<file path="src/rtl/freq_gate_ctrl_pkg.sv">
// Shared types and default parameters for the frequency-gate controller.
package freq_gate_ctrl_pkg;

  localparam int unsigned CntWDefault     = 32;
  localparam int unsigned GateWDefault    = 32;
  localparam int unsigned SettleCycDefault = 2;

  typedef enum logic [2:0] {
    StIdle,
    StClear,
    StGate,
    StSettle,
    StLatch,
    StDone
  } state_e;

endpackage

</file>
<file path="src/rtl/freq_gate_ctrl_if.sv">
// Control/result bundle between a host (master) and the gate controller (slave).
interface freq_gate_ctrl_if
  import freq_gate_ctrl_pkg::*;
#(
  parameter int unsigned CNT_W  = CntWDefault,
  parameter int unsigned GATE_W = GateWDefault
);

  logic              start;
  logic              cont;
  logic              abort;
  logic [GATE_W-1:0] gate_len;
  logic [CNT_W-1:0]  count_in;
  logic              cnt_clr_n;
  logic              gate_en;
  logic [CNT_W-1:0]  result;
  logic              result_ovf;
  logic              result_valid;
  logic              result_ready;
  logic              busy;
  logic              cfg_err;

  modport master (
    output start, cont, abort, gate_len, count_in, result_ready,
    input  cnt_clr_n, gate_en, result, result_ovf, result_valid, busy, cfg_err
  );

  modport slave (
    input  start, cont, abort, gate_len, count_in, result_ready,
    output cnt_clr_n, gate_en, result, result_ovf, result_valid, busy, cfg_err
  );

endinterface

</file>
<file path="src/rtl/gate_timer.sv">
// Gate-window down-counter: loaded with the window length, expires on its last cycle.
module gate_timer #(
  parameter int unsigned Width = 32
) (
  input  logic             clk_i,
  input  logic             rst_i,
  input  logic             load_i,
  input  logic             en_i,
  input  logic [Width-1:0] load_val_i,
  output logic             expire_o
);

  logic [Width-1:0] cnt_q, cnt_d;

  // Load has priority; decrement saturates at zero so the counter never wraps.
  always_comb begin
    cnt_d = cnt_q;
    if (load_i) begin
      cnt_d = load_val_i;
    end else if (en_i && (cnt_q != '0)) begin
      cnt_d = cnt_q - 1'b1;
    end
  end

  // Count register.
  always_ff @(posedge clk_i or posedge rst_i) begin
    if (rst_i) begin
      cnt_q <= '0;
    end else begin
      cnt_q <= cnt_d;
    end
  end

  // A remaining count of one marks the final enabled cycle of the window.
  assign expire_o = en_i && (cnt_q == Width'(1));

endmodule

</file>
<file path="src/rtl/freq_gate_ctrl.sv">
// Frequency-measurement gate controller: clears an external edge counter, opens a
// gate window of programmable length, waits for the counter to settle, latches the
// count and presents it through a valid/ready handshake.
module freq_gate_ctrl
  import freq_gate_ctrl_pkg::*;
#(
  parameter int unsigned CNT_W      = CntWDefault,
  parameter int unsigned GATE_W     = GateWDefault,
  parameter int unsigned SETTLE_CYC = SettleCycDefault
) (
  input logic                   clk_i,
  input logic                   rst_i,
  freq_gate_ctrl_if.slave       ctrl_io
);

  localparam int unsigned SettleW = (SETTLE_CYC > 0) ? $clog2(SETTLE_CYC + 1) : 1;

  state_e              state_q, state_d;
  logic [GATE_W-1:0]   gate_len_q, gate_len_d;
  logic [SettleW-1:0]  settle_q, settle_d;
  logic [CNT_W-1:0]    result_q, result_d;
  logic                ovf_q, ovf_d;
  logic                cfg_err_q, cfg_err_d;
  logic                cnt_clr_n_q;
  logic                tmr_load, tmr_en, tmr_expire;

  gate_timer #(
    .Width (GATE_W)
  ) u_gate_timer (
    .clk_i      (clk_i),
    .rst_i      (rst_i),
    .load_i     (tmr_load),
    .en_i       (tmr_en),
    .load_val_i (gate_len_q),
    .expire_o   (tmr_expire)
  );

  // Next-state and datapath update; abort overrides every transition.
  always_comb begin
    state_d    = state_q;
    gate_len_d = gate_len_q;
    settle_d   = settle_q;
    result_d   = result_q;
    ovf_d      = ovf_q;
    cfg_err_d  = 1'b0;
    tmr_load   = 1'b0;
    tmr_en     = 1'b0;
    if (ctrl_io.abort) begin
      state_d = StIdle;
    end else begin
      unique case (state_q)
        StIdle: begin
          if (ctrl_io.start) begin
            if (ctrl_io.gate_len == '0) begin
              cfg_err_d = 1'b1;
            end else begin
              gate_len_d = ctrl_io.gate_len;
              state_d    = StClear;
            end
          end
        end
        StClear: begin
          tmr_load = 1'b1;
          state_d  = StGate;
        end
        StGate: begin
          tmr_en = 1'b1;
          if (tmr_expire) begin
            if (SETTLE_CYC == 0) begin
              state_d = StLatch;
            end else begin
              settle_d = SettleW'(SETTLE_CYC);
              state_d  = StSettle;
            end
          end
        end
        StSettle: begin
          if (settle_q <= SettleW'(1)) begin
            state_d = StLatch;
          end else begin
            settle_d = settle_q - 1'b1;
          end
        end
        StLatch: begin
          result_d = ctrl_io.count_in;
          ovf_d    = &ctrl_io.count_in;
          state_d  = StDone;
        end
        StDone: begin
          if (ctrl_io.result_ready) begin
            state_d = ctrl_io.cont ? StClear : StIdle;
          end
        end
        default: state_d = StIdle;
      endcase
    end
  end

  // State and datapath registers; the counter clear is registered so it is low
  // during reset and rises on the first edge after release.
  always_ff @(posedge clk_i or posedge rst_i) begin
    if (rst_i) begin
      state_q     <= StIdle;
      gate_len_q  <= '0;
      settle_q    <= '0;
      result_q    <= '0;
      ovf_q       <= 1'b0;
      cfg_err_q   <= 1'b0;
      cnt_clr_n_q <= 1'b0;
    end else begin
      state_q     <= state_d;
      gate_len_q  <= gate_len_d;
      settle_q    <= settle_d;
      result_q    <= result_d;
      ovf_q       <= ovf_d;
      cfg_err_q   <= cfg_err_d;
      cnt_clr_n_q <= (state_d != StClear);
    end
  end

  assign ctrl_io.cnt_clr_n    = cnt_clr_n_q;
  assign ctrl_io.gate_en      = (state_q == StGate);
  assign ctrl_io.result       = result_q;
  assign ctrl_io.result_ovf   = ovf_q;
  assign ctrl_io.result_valid = (state_q == StDone);
  assign ctrl_io.busy         = (state_q != StIdle);
  assign ctrl_io.cfg_err      = cfg_err_q;

endmodule
</file>
<file path="src/flat_wrapper.sv">
// flat-port wrapper written by rule: the top's interface ports become plain ports
module freq_gate_ctrl_flat import freq_gate_ctrl_pkg::*;
#(
  parameter int unsigned CNT_W      = CntWDefault,
  parameter int unsigned GATE_W     = GateWDefault,
  parameter int unsigned SETTLE_CYC = SettleCycDefault
)
  (clk_i, rst_i, ctrl_io_start, ctrl_io_cont, ctrl_io_abort, ctrl_io_gate_len, ctrl_io_count_in, ctrl_io_result_ready, ctrl_io_cnt_clr_n, ctrl_io_gate_en, ctrl_io_result, ctrl_io_result_ovf, ctrl_io_result_valid, ctrl_io_busy, ctrl_io_cfg_err);
  freq_gate_ctrl_if #(.CNT_W(CNT_W), .GATE_W(GATE_W)) ctrl_io_i ();
  input logic clk_i;
  input logic rst_i;
  input wire logic [$bits(ctrl_io_i.start)-1:0] ctrl_io_start;
  input wire logic [$bits(ctrl_io_i.cont)-1:0] ctrl_io_cont;
  input wire logic [$bits(ctrl_io_i.abort)-1:0] ctrl_io_abort;
  input wire logic [$bits(ctrl_io_i.gate_len)-1:0] ctrl_io_gate_len;
  input wire logic [$bits(ctrl_io_i.count_in)-1:0] ctrl_io_count_in;
  input wire logic [$bits(ctrl_io_i.result_ready)-1:0] ctrl_io_result_ready;
  output wire logic [$bits(ctrl_io_i.cnt_clr_n)-1:0] ctrl_io_cnt_clr_n;
  output wire logic [$bits(ctrl_io_i.gate_en)-1:0] ctrl_io_gate_en;
  output wire logic [$bits(ctrl_io_i.result)-1:0] ctrl_io_result;
  output wire logic [$bits(ctrl_io_i.result_ovf)-1:0] ctrl_io_result_ovf;
  output wire logic [$bits(ctrl_io_i.result_valid)-1:0] ctrl_io_result_valid;
  output wire logic [$bits(ctrl_io_i.busy)-1:0] ctrl_io_busy;
  output wire logic [$bits(ctrl_io_i.cfg_err)-1:0] ctrl_io_cfg_err;
  assign ctrl_io_i.start = ctrl_io_start;
  assign ctrl_io_i.cont = ctrl_io_cont;
  assign ctrl_io_i.abort = ctrl_io_abort;
  assign ctrl_io_i.gate_len = ctrl_io_gate_len;
  assign ctrl_io_i.count_in = ctrl_io_count_in;
  assign ctrl_io_i.result_ready = ctrl_io_result_ready;
  assign ctrl_io_cnt_clr_n = ctrl_io_i.cnt_clr_n;
  assign ctrl_io_gate_en = ctrl_io_i.gate_en;
  assign ctrl_io_result = ctrl_io_i.result;
  assign ctrl_io_result_ovf = ctrl_io_i.result_ovf;
  assign ctrl_io_result_valid = ctrl_io_i.result_valid;
  assign ctrl_io_busy = ctrl_io_i.busy;
  assign ctrl_io_cfg_err = ctrl_io_i.cfg_err;
  freq_gate_ctrl #(.CNT_W(CNT_W), .GATE_W(GATE_W), .SETTLE_CYC(SETTLE_CYC)) u_core (.clk_i(clk_i), .rst_i(rst_i), .ctrl_io(ctrl_io_i));
endmodule
</file>
<file path="config.mk">
export PLATFORM = asap7
export DESIGN_NAME = freq_gate_ctrl_flat
export DESIGN_NICKNAME = d
export VERILOG_FILES = /design/src/rtl/freq_gate_ctrl_pkg.sv /design/src/rtl/freq_gate_ctrl_if.sv /design/src/rtl/gate_timer.sv /design/src/rtl/freq_gate_ctrl.sv /design/src/flat_wrapper.sv
export SDC_FILE = /design/constraint.sdc
export NUM_CORES = 1
export LEC_CHECK = 0
export ABC_AREA = 1
export ABC_CLOCK_PERIOD_IN_PS = 820
export BUFFER_PORTS_ARGS = -buffer_cell BUFx2_ASAP7_75t_R
export CAP_MARGIN = 20
export CORE_ASPECT_RATIO = 0.9
export CORE_MARGIN = 1
export CORE_UTILIZATION = 55
export CORNER = TC
export DETAILED_ROUTE_END_ITERATION = 6
export PLACE_DENSITY = 0.78
export SLEW_MARGIN = 20
export SYNTH_ARGS = -nofsm -noshare
export SYNTH_HDL_FRONTEND = slang
export SYNTH_HIERARCHICAL = 1
export SYNTH_MINIMUM_KEEP_SIZE = 0
export SYNTH_SLANG_ARGS = --single-unit
</file>
<file path="constraint.sdc">
# times in ps, capacitances in fF
create_clock -name clk_i -period 820 [get_ports clk_i]
set_input_delay 164 -clock clk_i [delete_from_list [all_inputs] [get_ports clk_i]]
set_output_delay 164 -clock clk_i [all_outputs]
set_load 10 [all_outputs]
</file>
==> results.md, run 1 <==
- Post-DR wirelength/cell: 1.75 um
- Worst path cell trace: INVx1, NOR2x1, BUFx2
- Total Wirelength: 1.90 mm
- GRT Residual Overflow: 0
- Clock-pin slew on the worst setup and hold paths: 35 ps
- Residual DRC: 0
- Cells after DPL: 1,069
- Num CTS Buffers: 9
- Ports: 108
- Count leader, synth: NAND2x1
- Crit Path Max Fanout: 6
- Final worst slack: 385 ps
- Die area: 242 um^2
- CTS Root Cell: BUFx4
- Setup WS pre-CTS: 350 ps
- Max frequency: 2300 MHz
- Final std cells w/o fill: 1,087
- Cell row count: 47
- Reg2Reg Depth: 9
- Clock Skew: 6.99 ps
- TritonCTS clock tree: built
- Final period util: 53.1%
- Status: complete, no violations
- H-Tree Depth: 3
- CTS Buffer Depth: 2
- DRT antenna net count: 0
- PwrDens: 5810 nW/um^2
- CTS sink count: 104
- Setup violators final: 0
- Core area: 181 um^2
- Hold_buf cts: 0
- Arr. time, crit path: 271 ps
- Max-cap viol count: 0
- Setup TNS Final: 0 ps
- Resized cells post-CTS: 0
- Via density: 6.39
- Placer Congestion: 0.573
- Leak: 0.0801 uW
- Synthesized instance count: 787
- Ys async rst share: 100%
- Sequential area share after synthesis: 39.0%
- Port Buffers: 107
- Synth area leaders: DFFASRHQNx1 39%, NAND2x1 16%, OAI21x1 9.0%
- Die span in y: 14.9 um
- Synthesized cell area: 101 um^2
- WHS Path Cells: 1
- Yosys reg bits: 104
- Detailed Place HPWL: 1.47 mm
- Starting Density: 55.9%
- Ys Warns: 34
- Share of post-route cells with drive strength above 1: 24.6%
- Iteration-0 DRC Markers: 190
- Detailed-router iteration count before antenna repair: 3
- Die span in x: 16.3 um
- Nets@finish: 1,058
- First-pass GRT wire length: 3.17 mm
- RSZ-0062 raised after global routing: false
- Worst-Margin Slew: 213 ps
- Largest area contributor in the netlist: DFFASRHQNx1
- Syn_area_per_cell: 0.128 um^2
- Post-synth top flop: DFFASRHQNx1
- Final Hold Fails: 0
- Netlist cell types: 28
- Vias in the first global route: 6,602
- Top cell type's share of synthesized area: 39.0%
- Post-synth top cells: 181 x NAND2x1, 115 x INVx1, 104 x DFFASRHQNx1
- DP Area: 114 um^2
- Worst min path class: flip-flop to flip-flop
- Diodes inserted: 0
- Kind of start point of the critical path: flip-flop
- Final Power: 681 uW
- Worst slew margin: 33.3%
- All-layer global routing usage: 10.0%
- CP peak stage delay: 90 ps
- Via count: 6,943
- Later-pin clock latency in the skew report: 71 ps
- Crit-path slowest cell: DFFASRHQNx1
- Largest net degree at the start of global routing: 73
- Final period demand of the worst path: 435 ps
- Worst vdd ir: 2.20 mV
- Area growth from synthesis to layout: 16.0%
- Post-route cell area: 117 um^2
- Final Max Tran Viols: 0
- Post-CTS Setup Inserts: 0
- Critical Path End Type: primary output
- Required @ worst endpoint: 656 ps
- Worst Path Class, Setup: flip-flop to primary output
## placed cells by master, fill, tap and decap left out, types with 10 or more instances in the layout
master and n:
AND2x2 28, AO21x1 18, AOI21x1 40, BUFx2 107, BUFx3 10, DFFASRHQNx1 104
INVx1 114, NAND2x1 181, NAND2x2 16, NOR2x1 80, OA21x2 34, OAI21x1 78
OR2x2 15, TIEHIx1 104
## power breakdown
group          internal [uW]  switching (uW)  total (uW)
registers                190            44.6         235
logic                    127             226         354
clock network           28.6            64.5        93.1
total                    345             336         681
## state kept, by name, summed over array words and instances, names as in the netlist
signal,count
u_core/gate_len_q,32
u_core/ctrl_io.result_ovf,1
u_core/settle_q,2
u_core/state_q,3
u_core/ctrl_io.cfg_err,1
u_core/u_gate_timer/cnt_q,32
u_core/ctrl_io.result,32
u_core/ctrl_io.cnt_clr_n,1
## per-layer routing
| metal | vias to the layer above | track usage, % | routed length (um) |
|---|---|---|---|
| M4 | 73 | 3.18 | 193 |
| M6 | 0 | 0 | 0 |
| M7 | - | 0 | 0 |
| M3 | 402 | 18.5 | 880 |
| M1 | 2724 | - | - |
| M5 | 2 | 2.60 | 66 |
| M2 | 3742 | 25.3 | 764 |
## area by class of cell
cell class	instances	area, um^2
Clock buffer	9	0.919
Clock inverter	7	1.75
Fill cell	1032	63.6
Inverter	116	5.10
Multi-Input combinational cell	532	53.2
Sequential cell	104	39.4
Tap cell	94	2.74
Tie cell	104	4.55
Timing Repair Buffer	121	9.61
## per-stage QoR
stage,utilization (%),hold WS (ps)
2_1_floorplan,-,54.8
3_3_place_gp,62.9,56.7
3_5_place_dp,63.0,57.3
4_1_cts,64.5,55.3
5_1_grt,64.8,56.2
6_report,64.8,55.7
## final timing paths
check,start,endpoint,slack (ps)
setup / recovery,u_core/state_q[0],ctrl_io_gate_en,385
hold / removal,u_core/settle_q[0],u_core/settle_q[0],56
setup reg to reg,u_core/u_gate_timer/cnt_q[4],u_core/u_gate_timer/cnt_q[16],392
hold reg to reg,u_core/settle_q[0],u_core/settle_q[0],56
max in group asynchronous,rst_i,u_core/gate_len_q[20],602
min in group asynchronous,rst_i,u_core/settle_q[1],105
## cell families (layout without fill, tap and decap cells)
kind of cell	count (synthesis)	after routing	share of synthesized area, %
simple gates	351	351	32.3
other cells	2	104	0.0865
xor+xnor	9	9	1.43
buf+inv	149	253	8.29
flops	104	104	39.0
compound gates	172	172	18.9
## critical path, delay by kind of cell, from the launching register on
| kind | cells | cell delay, ps |
|---|---|---|
| AND/OR/NAND/NOR | 1 | 28 |
| flip-flops | 1 | 90 |
| buffers and inverters | 2 | 82 |
(Power assumes the default switching activity.)
==> run 2: changes to the inputs <==
--- a/config.mk
+++ b/config.mk
@@ -6,15 +6,15 @@
 export NUM_CORES = 1
 export LEC_CHECK = 0
 export ABC_AREA = 1
-export ABC_CLOCK_PERIOD_IN_PS = 820
+export ABC_CLOCK_PERIOD_IN_PS = 390
 export BUFFER_PORTS_ARGS = -buffer_cell BUFx2_ASAP7_75t_R
 export CAP_MARGIN = 20
 export CORE_ASPECT_RATIO = 0.9
 export CORE_MARGIN = 1
-export CORE_UTILIZATION = 55
+export CORE_UTILIZATION = 53
 export CORNER = TC
 export DETAILED_ROUTE_END_ITERATION = 6
-export PLACE_DENSITY = 0.78
+export PLACE_DENSITY = 0.79
 export SLEW_MARGIN = 20
 export SYNTH_ARGS = -nofsm -noshare
 export SYNTH_HDL_FRONTEND = slang
==> constraint.sdc (replaced) <==
# times in ps, capacitances in fF
create_clock -name clk_i -period 390 [get_ports clk_i]
set_input_delay 78 -clock clk_i [delete_from_list [all_inputs] [get_ports clk_i]]
set_output_delay 78 -clock clk_i [all_outputs]
set_load 10 [all_outputs]
==> results.md, run 2 (synthesis gave the netlist of run 1 again) <==
- Status: complete, no violations
- Worst min path class: input port to flip-flop
- Port Buffers: 107 (unchanged)
- Max-cap viol count: 0 (unchanged)
- Cell row count: 48 (+2.1%)
- Most common cell after layout, fill and taps aside: NAND2x1
- Hold_buf cts: 0 (unchanged)
- M4 GRT Util: 2.50% (-0.68 points)
- DP Area: 115 um^2 (+0.82%)
- Critical Path End Type: flip-flop
- Iteration-0 DRC Markers: 140 (-26%)
- Final period util: 92.9%
- Final period demand of the worst path: 362 ps
- Worst-Margin Slew: 152 ps (-61.9 ps)
- Setup TNS Final: 0 ps (unchanged)
- Clock-pin slew on the worst setup and hold paths: 36 ps (about the same)
- Commonest non-fill, non-tap cells in the layout: 181 x NAND2x1, 114 x INVx1, 107 x BUFx2
- CTS sink count: 104 (unchanged)
- Required @ worst endpoint: 453 ps (-203 ps)
- Leak: 0.0807 uW (+0.75%)
- Vias in the first global route: 6,460 (-2.2%)
- Final Hold Fails: 0 (unchanged)
- Worst Path Class, Setup: flip-flop to flip-flop
- CTS Buffer Depth: 2 (unchanged)
- Die span in y: 15.1 um (+1.6%)
- GRT Residual Overflow: 0 (unchanged)
- Largest net degree at the start of global routing: 53 (-27%)
- Ports: 108 (unchanged)
- TritonCTS clock tree: built
- Post-CTS Setup Inserts: 0 (unchanged)
- Diodes inserted: 0 (unchanged)
- CTS Root Cell: BUFx4
- Core area: 188 um^2 (+4.1%)
- Starting Density: 53.7% (-2.2 points)
- Clock Skew: 6.98 ps (-0.0139 ps)
- Global Route M3 Usage: 17.7% (-0.72 points)
- Setup violators final: 0 (unchanged)
- Later-pin clock latency in the skew report: 71 ps (about the same)
- Cells after DPL: 1,079 (+0.94%)
- Max frequency: 2760 MHz
- Num CTS Buffers: 9 (unchanged)
- Worst vdd ir: 3.99 mV (+81%)
- M2 Wirelength: 730 um (-4.5%)
- Multi-input logic area: 53.2 um^2 (unchanged)
- Share of post-route cells with drive strength above 1: 25.0% (+0.45 points)
- Residual DRC: 0 (unchanged)
- WHS Path Cells: 3 (+2)
- Nets@finish: 1,064 (+0.57%)
- Crit Path Max Fanout: 35 (+29)
- Die area: 250 um^2 (+3.3%)
- Post-DR wirelength/cell: 1.71 um (-2.3%)
- Total Wirelength: 1.87 mm (-1.6%)
- Worst slew margin: 52.7% (+19 points)
- All-layer global routing usage: 9.35% (-0.69 points)
- Die span in x: 16.6 um (+1.6%)
- Reg2Reg Depth: 9 (unchanged)
- RSZ-0062 raised after global routing: false
- First-pass GRT wire length: 3.07 mm (-3.2%)
- Post-route cell area: 117 um^2 (about the same)
- Fillers: 1,079 (+4.6%)
- Arr. time, crit path: 425 ps (+154 ps)
- M4 routed WL: 201 um (+4.1%)
- Via count: 7,025 (+1.2%)
- Final std cells w/o fill: 1,095 (+0.74%)
- H-Tree Depth: 3 (unchanged)
- Sequential cell area: 39.4 um^2 (unchanged)
- PwrDens: 12,100 nW/um^2 (+110%)
- Placer Congestion: 0.556 (-2.9%)
- M2 Use GR: 23.0% (-2.3 points)
- Detailed-router iteration count before antenna repair: 3 (unchanged)
- Via density: 6.42 (+0.44%)
- Resized cells post-CTS: 0 (unchanged)
- Wire length on M3: 865 um (-1.7%)
- Final Max Tran Viols: 0 (unchanged)
- DRT antenna net count: 0 (unchanged)
- Area growth from synthesis to layout: 16.0% (about the same)
- Grt peak-use layer: M2
- Kind of start point of the critical path: flip-flop
- Detailed Place HPWL: 1.47 mm (+0.62%)
## run 2: layer usage
metal	vias to the layer above	share of wire [%]
M1	2736	-
M2	3791	39
M3	419	46
M4	79	11
M5	0	4.1
M6	0	0
M7	-	0
## run 2: report_power, final
group          internal, uW  switching (uW)
logic                   268             474
registers               401            93.7
clock network          56.5             127
## run 2: path summary, 6_finish.rpt
check / from / slack (ps) / endpoint
worst min-delay path: ctrl_io_gate_len[11] / 22 / u_core/gate_len_q[11]
worst max-delay path: u_core/u_gate_timer/cnt_q[4] / 28 / u_core/u_gate_timer/cnt_q[7]
worst max register to register: u_core/u_gate_timer/cnt_q[4] / 28 / u_core/u_gate_timer/cnt_q[7]
worst min register to register: u_core/settle_q[0] / 58 / u_core/settle_q[0]
min in group asynchronous: rst_i / 25 / u_core/gate_len_q[25]
max in group asynchronous: rst_i / 258 / u_core/u_gate_timer/cnt_q[10]
## run 2: worst max-delay path: stages, from the launching register on
cell and delay, ps:
DFFASRHQNx1 90, NAND2x2 29, NOR2x1 29, NAND2x2 28, NOR2x2 32, NAND2x2 21
AOI21x1 13, BUFx10 37, INVx2 40, OAI21x1 15
## run 2: area by class of cell
| type | instances | share of cell area, % |
|---|---|---|
| clock inverters | 7 | 1.27 |
| multi-input cells | 532 | 45.4 |
| tie cells | 104 | 3.88 |
| repair buffers | 127 | 8.39 |
| clock buffers | 9 | 0.783 |
| inverters | 116 | 4.35 |
| flip-flops and latches | 104 | 33.6 |
| well taps | 96 | 2.39 |
## run 2: stage by stage
step / worst slack [ps] / util (%) / hold WS, ps / power (uW)
after CTS: 43.0 / 62.3 / 22.0 / 1420
after global routing: 26.5 / 62.3 / 18.3 / 1470
after global placement: 51.1 / 61.1 / 56.8 / 1240
final: 27.8 / 62.3 / 22.3 / 1420
after detailed placement: 48.9 / 61.1 / 59.3 / 1250
after floorplan: 7.26 / - / 54.8 / 1140
==> run 3: changes to the inputs <==
--- a/config.mk
+++ b/config.mk
@@ -14,6 +14,7 @@
 export CORE_UTILIZATION = 53
 export CORNER = TC
 export DETAILED_ROUTE_END_ITERATION = 6
+export GPL_TIMING_DRIVEN = 0
 export PLACE_DENSITY = 0.79
 export SLEW_MARGIN = 20
 export SYNTH_ARGS = -nofsm -noshare
==> results.md, run 3 (synthesis gave the netlist of run 1 again) <==
- Status: complete, no violations
- Worst min path class: input port to flip-flop
- Final worst slack: 35.0 ps (+7.26 ps)
- CTS Root Cell: BUFx4
- RSZ-0062 raised after global routing: false
- Worst slew margin: 52.3% (-0.37 points)
- Hold WS: 23.4 ps (+1.17 ps)
- Global Route M3 Usage: 18.2% (+0.51 points)
- Final std cells w/o fill: 1,108 (+1.2%)
- Die span in y: 15.1 um (unchanged)
- Residual DRC: 0 (unchanged)
- Starting Density: 53.7% (unchanged)
- Setup TNS Final: 0 ps (unchanged)
- CTS sink count: 104 (unchanged)
- Sink of the worst hold path: u_core/ctrl_io.result[24]
- M2 Use GR: 25.0% (+1.9 points)
- Worst vdd ir: 3.89 mV (-2.6%)
- Placer Congestion: 0.589 (+5.8%)
- Via count: 7,141 (+1.7%)
- Critical Path End Type: flip-flop
- Crit Path Max Fanout: 4 (-89%)
- Reg-to-reg critical path startpoint: u_core/state_q[1]
- Setup WS pre-CTS: 38.2 ps (-10.7 ps)
- Worst Min Path Start: ctrl_io_count_in[24]
- Nets@finish: 1,077 (+1.2%)
- Final period demand of the worst path: 355 ps (-7.26 ps)
- Diodes inserted: 0 (unchanged)
- Arr. time, crit path: 404 ps (-21 ps)
- Total Wirelength: 1.97 mm (+5.0%)
- Kind of start point of the critical path: flip-flop
- Setup violators final: 0 (unchanged)
- Final Max Tran Viols: 0 (unchanged)
- Max frequency: 2820 MHz (+2.0%)
- Max-cap viol count: 0 (unchanged)
- Worst-Margin Slew: 153 ps (+1.18 ps)
- Clock-pin slew on the worst setup and hold paths: 37 ps (about the same)
- Post-DR wirelength/cell: 1.78 um (+3.7%)
- GRT Residual Overflow: 0 (unchanged)
- Most common cell after layout, fill and taps aside: NAND2x1
- Final Hold Fails: 0 (unchanged)
- Via density: 6.44 (+0.46%)
- Detailed Place HPWL: 1.57 mm (+6.2%)
- First-pass GRT wire length: 3.23 mm (+4.9%)
- Cells after DPL: 1,092 (+1.2%)
- Detailed-router iteration count before antenna repair: 3 (unchanged)
- Hold_buf cts: 0 (unchanged)
- Resized cells post-CTS: 0 (unchanged)
- Final period util: 91.0% (-1.9 points)
- CTS Buffer Depth: 2 (unchanged)
- Final Power: 1430 uW (+0.52%)
- PwrDens: 12,000 nW/um^2 (-0.59%)
- Clock Skew: 5.98 ps (-0.995 ps)
- Required @ worst endpoint: 439 ps (-14 ps)
- Worst reg2reg endpoint: u_core/settle_q[1]
- DRT antenna net count: 0 (unchanged)
- Num CTS Buffers: 9 (unchanged)
- Grt peak-use layer: M2
- All-layer global routing usage: 9.95% (+0.60 points)
- Iteration-0 DRC Markers: 89 (-36%)
- WHS Path Cells: 2 (-1)
- Core area: 188 um^2 (unchanged)
- Cell row count: 48 (unchanged)
- Port Buffers: 106 (-0.93%)
- TritonCTS clock tree: built
- Reg2Reg Depth: 12 (+3)
- Vias in the first global route: 6,679 (+3.4%)
- M4 GRT Util: 2.75% (+0.25 points)
- Later-pin clock latency in the skew report: 70 ps (about the same)
- Die area: 250 um^2 (unchanged)
- Ports: 108 (unchanged)
- Area growth from synthesis to layout: 17.3%
- Die span in x: 16.6 um (unchanged)
- Share of post-route cells with drive strength above 1: 26.1% (+1.1 points)
- H-Tree Depth: 3 (unchanged)
- Commonest non-fill, non-tap cells in the layout: 181 x NAND2x1, 128 x BUFx2, 113 x INVx1
- Leak: 0.0833 uW (+3.2%)
- Post-CTS Setup Inserts: 0 (unchanged)
- R2r setup slk: 35 ps (+7 ps)
- Worst Path Class, Setup: flip-flop to flip-flop
- Largest net degree at the start of global routing: 39 (-26%)
[run 3: cell count changes in the layout (fill, tap and decap cells not counted), sizes merged]
cell	previous run	this run
BUF	136	149
CKINVDC	3	2
INV	120	121
[run 3: critical path: stages, from the launching register on]
cell and delay [ps]:
DFFASRHQNx1 76, INVx1 25, NAND2x1 22, NOR2x1 22
AND2x2 28, INVx1 15, NOR2x1 13, AND4x1 30
AND3x1 29, INVx1 10, AO21x1 20, OR2x2 29
OAI22x1 16
[run 3: worst max-delay path by stage]
stage	depth (start not counted)	slack, ps	endpoint	start
finish	12	35	u_core/settle_q[1]	u_core/state_q[1]
global placement	11	35	u_core/settle_q[1]	u_core/state_q[0]
floorplan	12	7	u_core/settle_q[1]	u_core/state_q[1]
global route	11	20	u_core/settle_q[1]	u_core/state_q[0]
detailed placement	11	38	u_core/settle_q[1]	u_core/state_q[0]
CTS	12	35	u_core/settle_q[1]	u_core/state_q[1]
[run 3: per-stage QoR]
stage / utilization (%) / area, um^2
2_1_floorplan: - / 106
3_3_place_gp: 61.7 / 116
3_5_place_dp: 61.9 / 116
4_1_cts: 63.0 / 119
5_1_grt: 63.0 / 119
6_report: 63.0 / 119
[run 3: report_power, final]
group | switching, uW | internal (uW)
clock network | 127 | 56.8
registers | 91.3 | 400
logic | 480 | 273
total | 698 | 729
[run 3: layout make-up]
class / instances / area [um^2]
Fill cell: 1037 / 69.6
Multi-Input combinational cell: 532 / 53.2
Sequential cell: 104 / 39.4
Timing Repair Buffer: 107 / 8.05
Inverter: 116 / 5.13
Tie cell: 104 / 4.55
Buffer: 33 / 3.30
Tap cell: 96 / 2.80
Clock inverter: 7 / 1.27
Clock buffer: 9 / 0.919
[run 3: layer usage]
layer,share of wire (%),wire length [um]
M7,0,0
M3,45,891
M5,4.5,88
M4,10,205
M6,0,0
M2,40,782
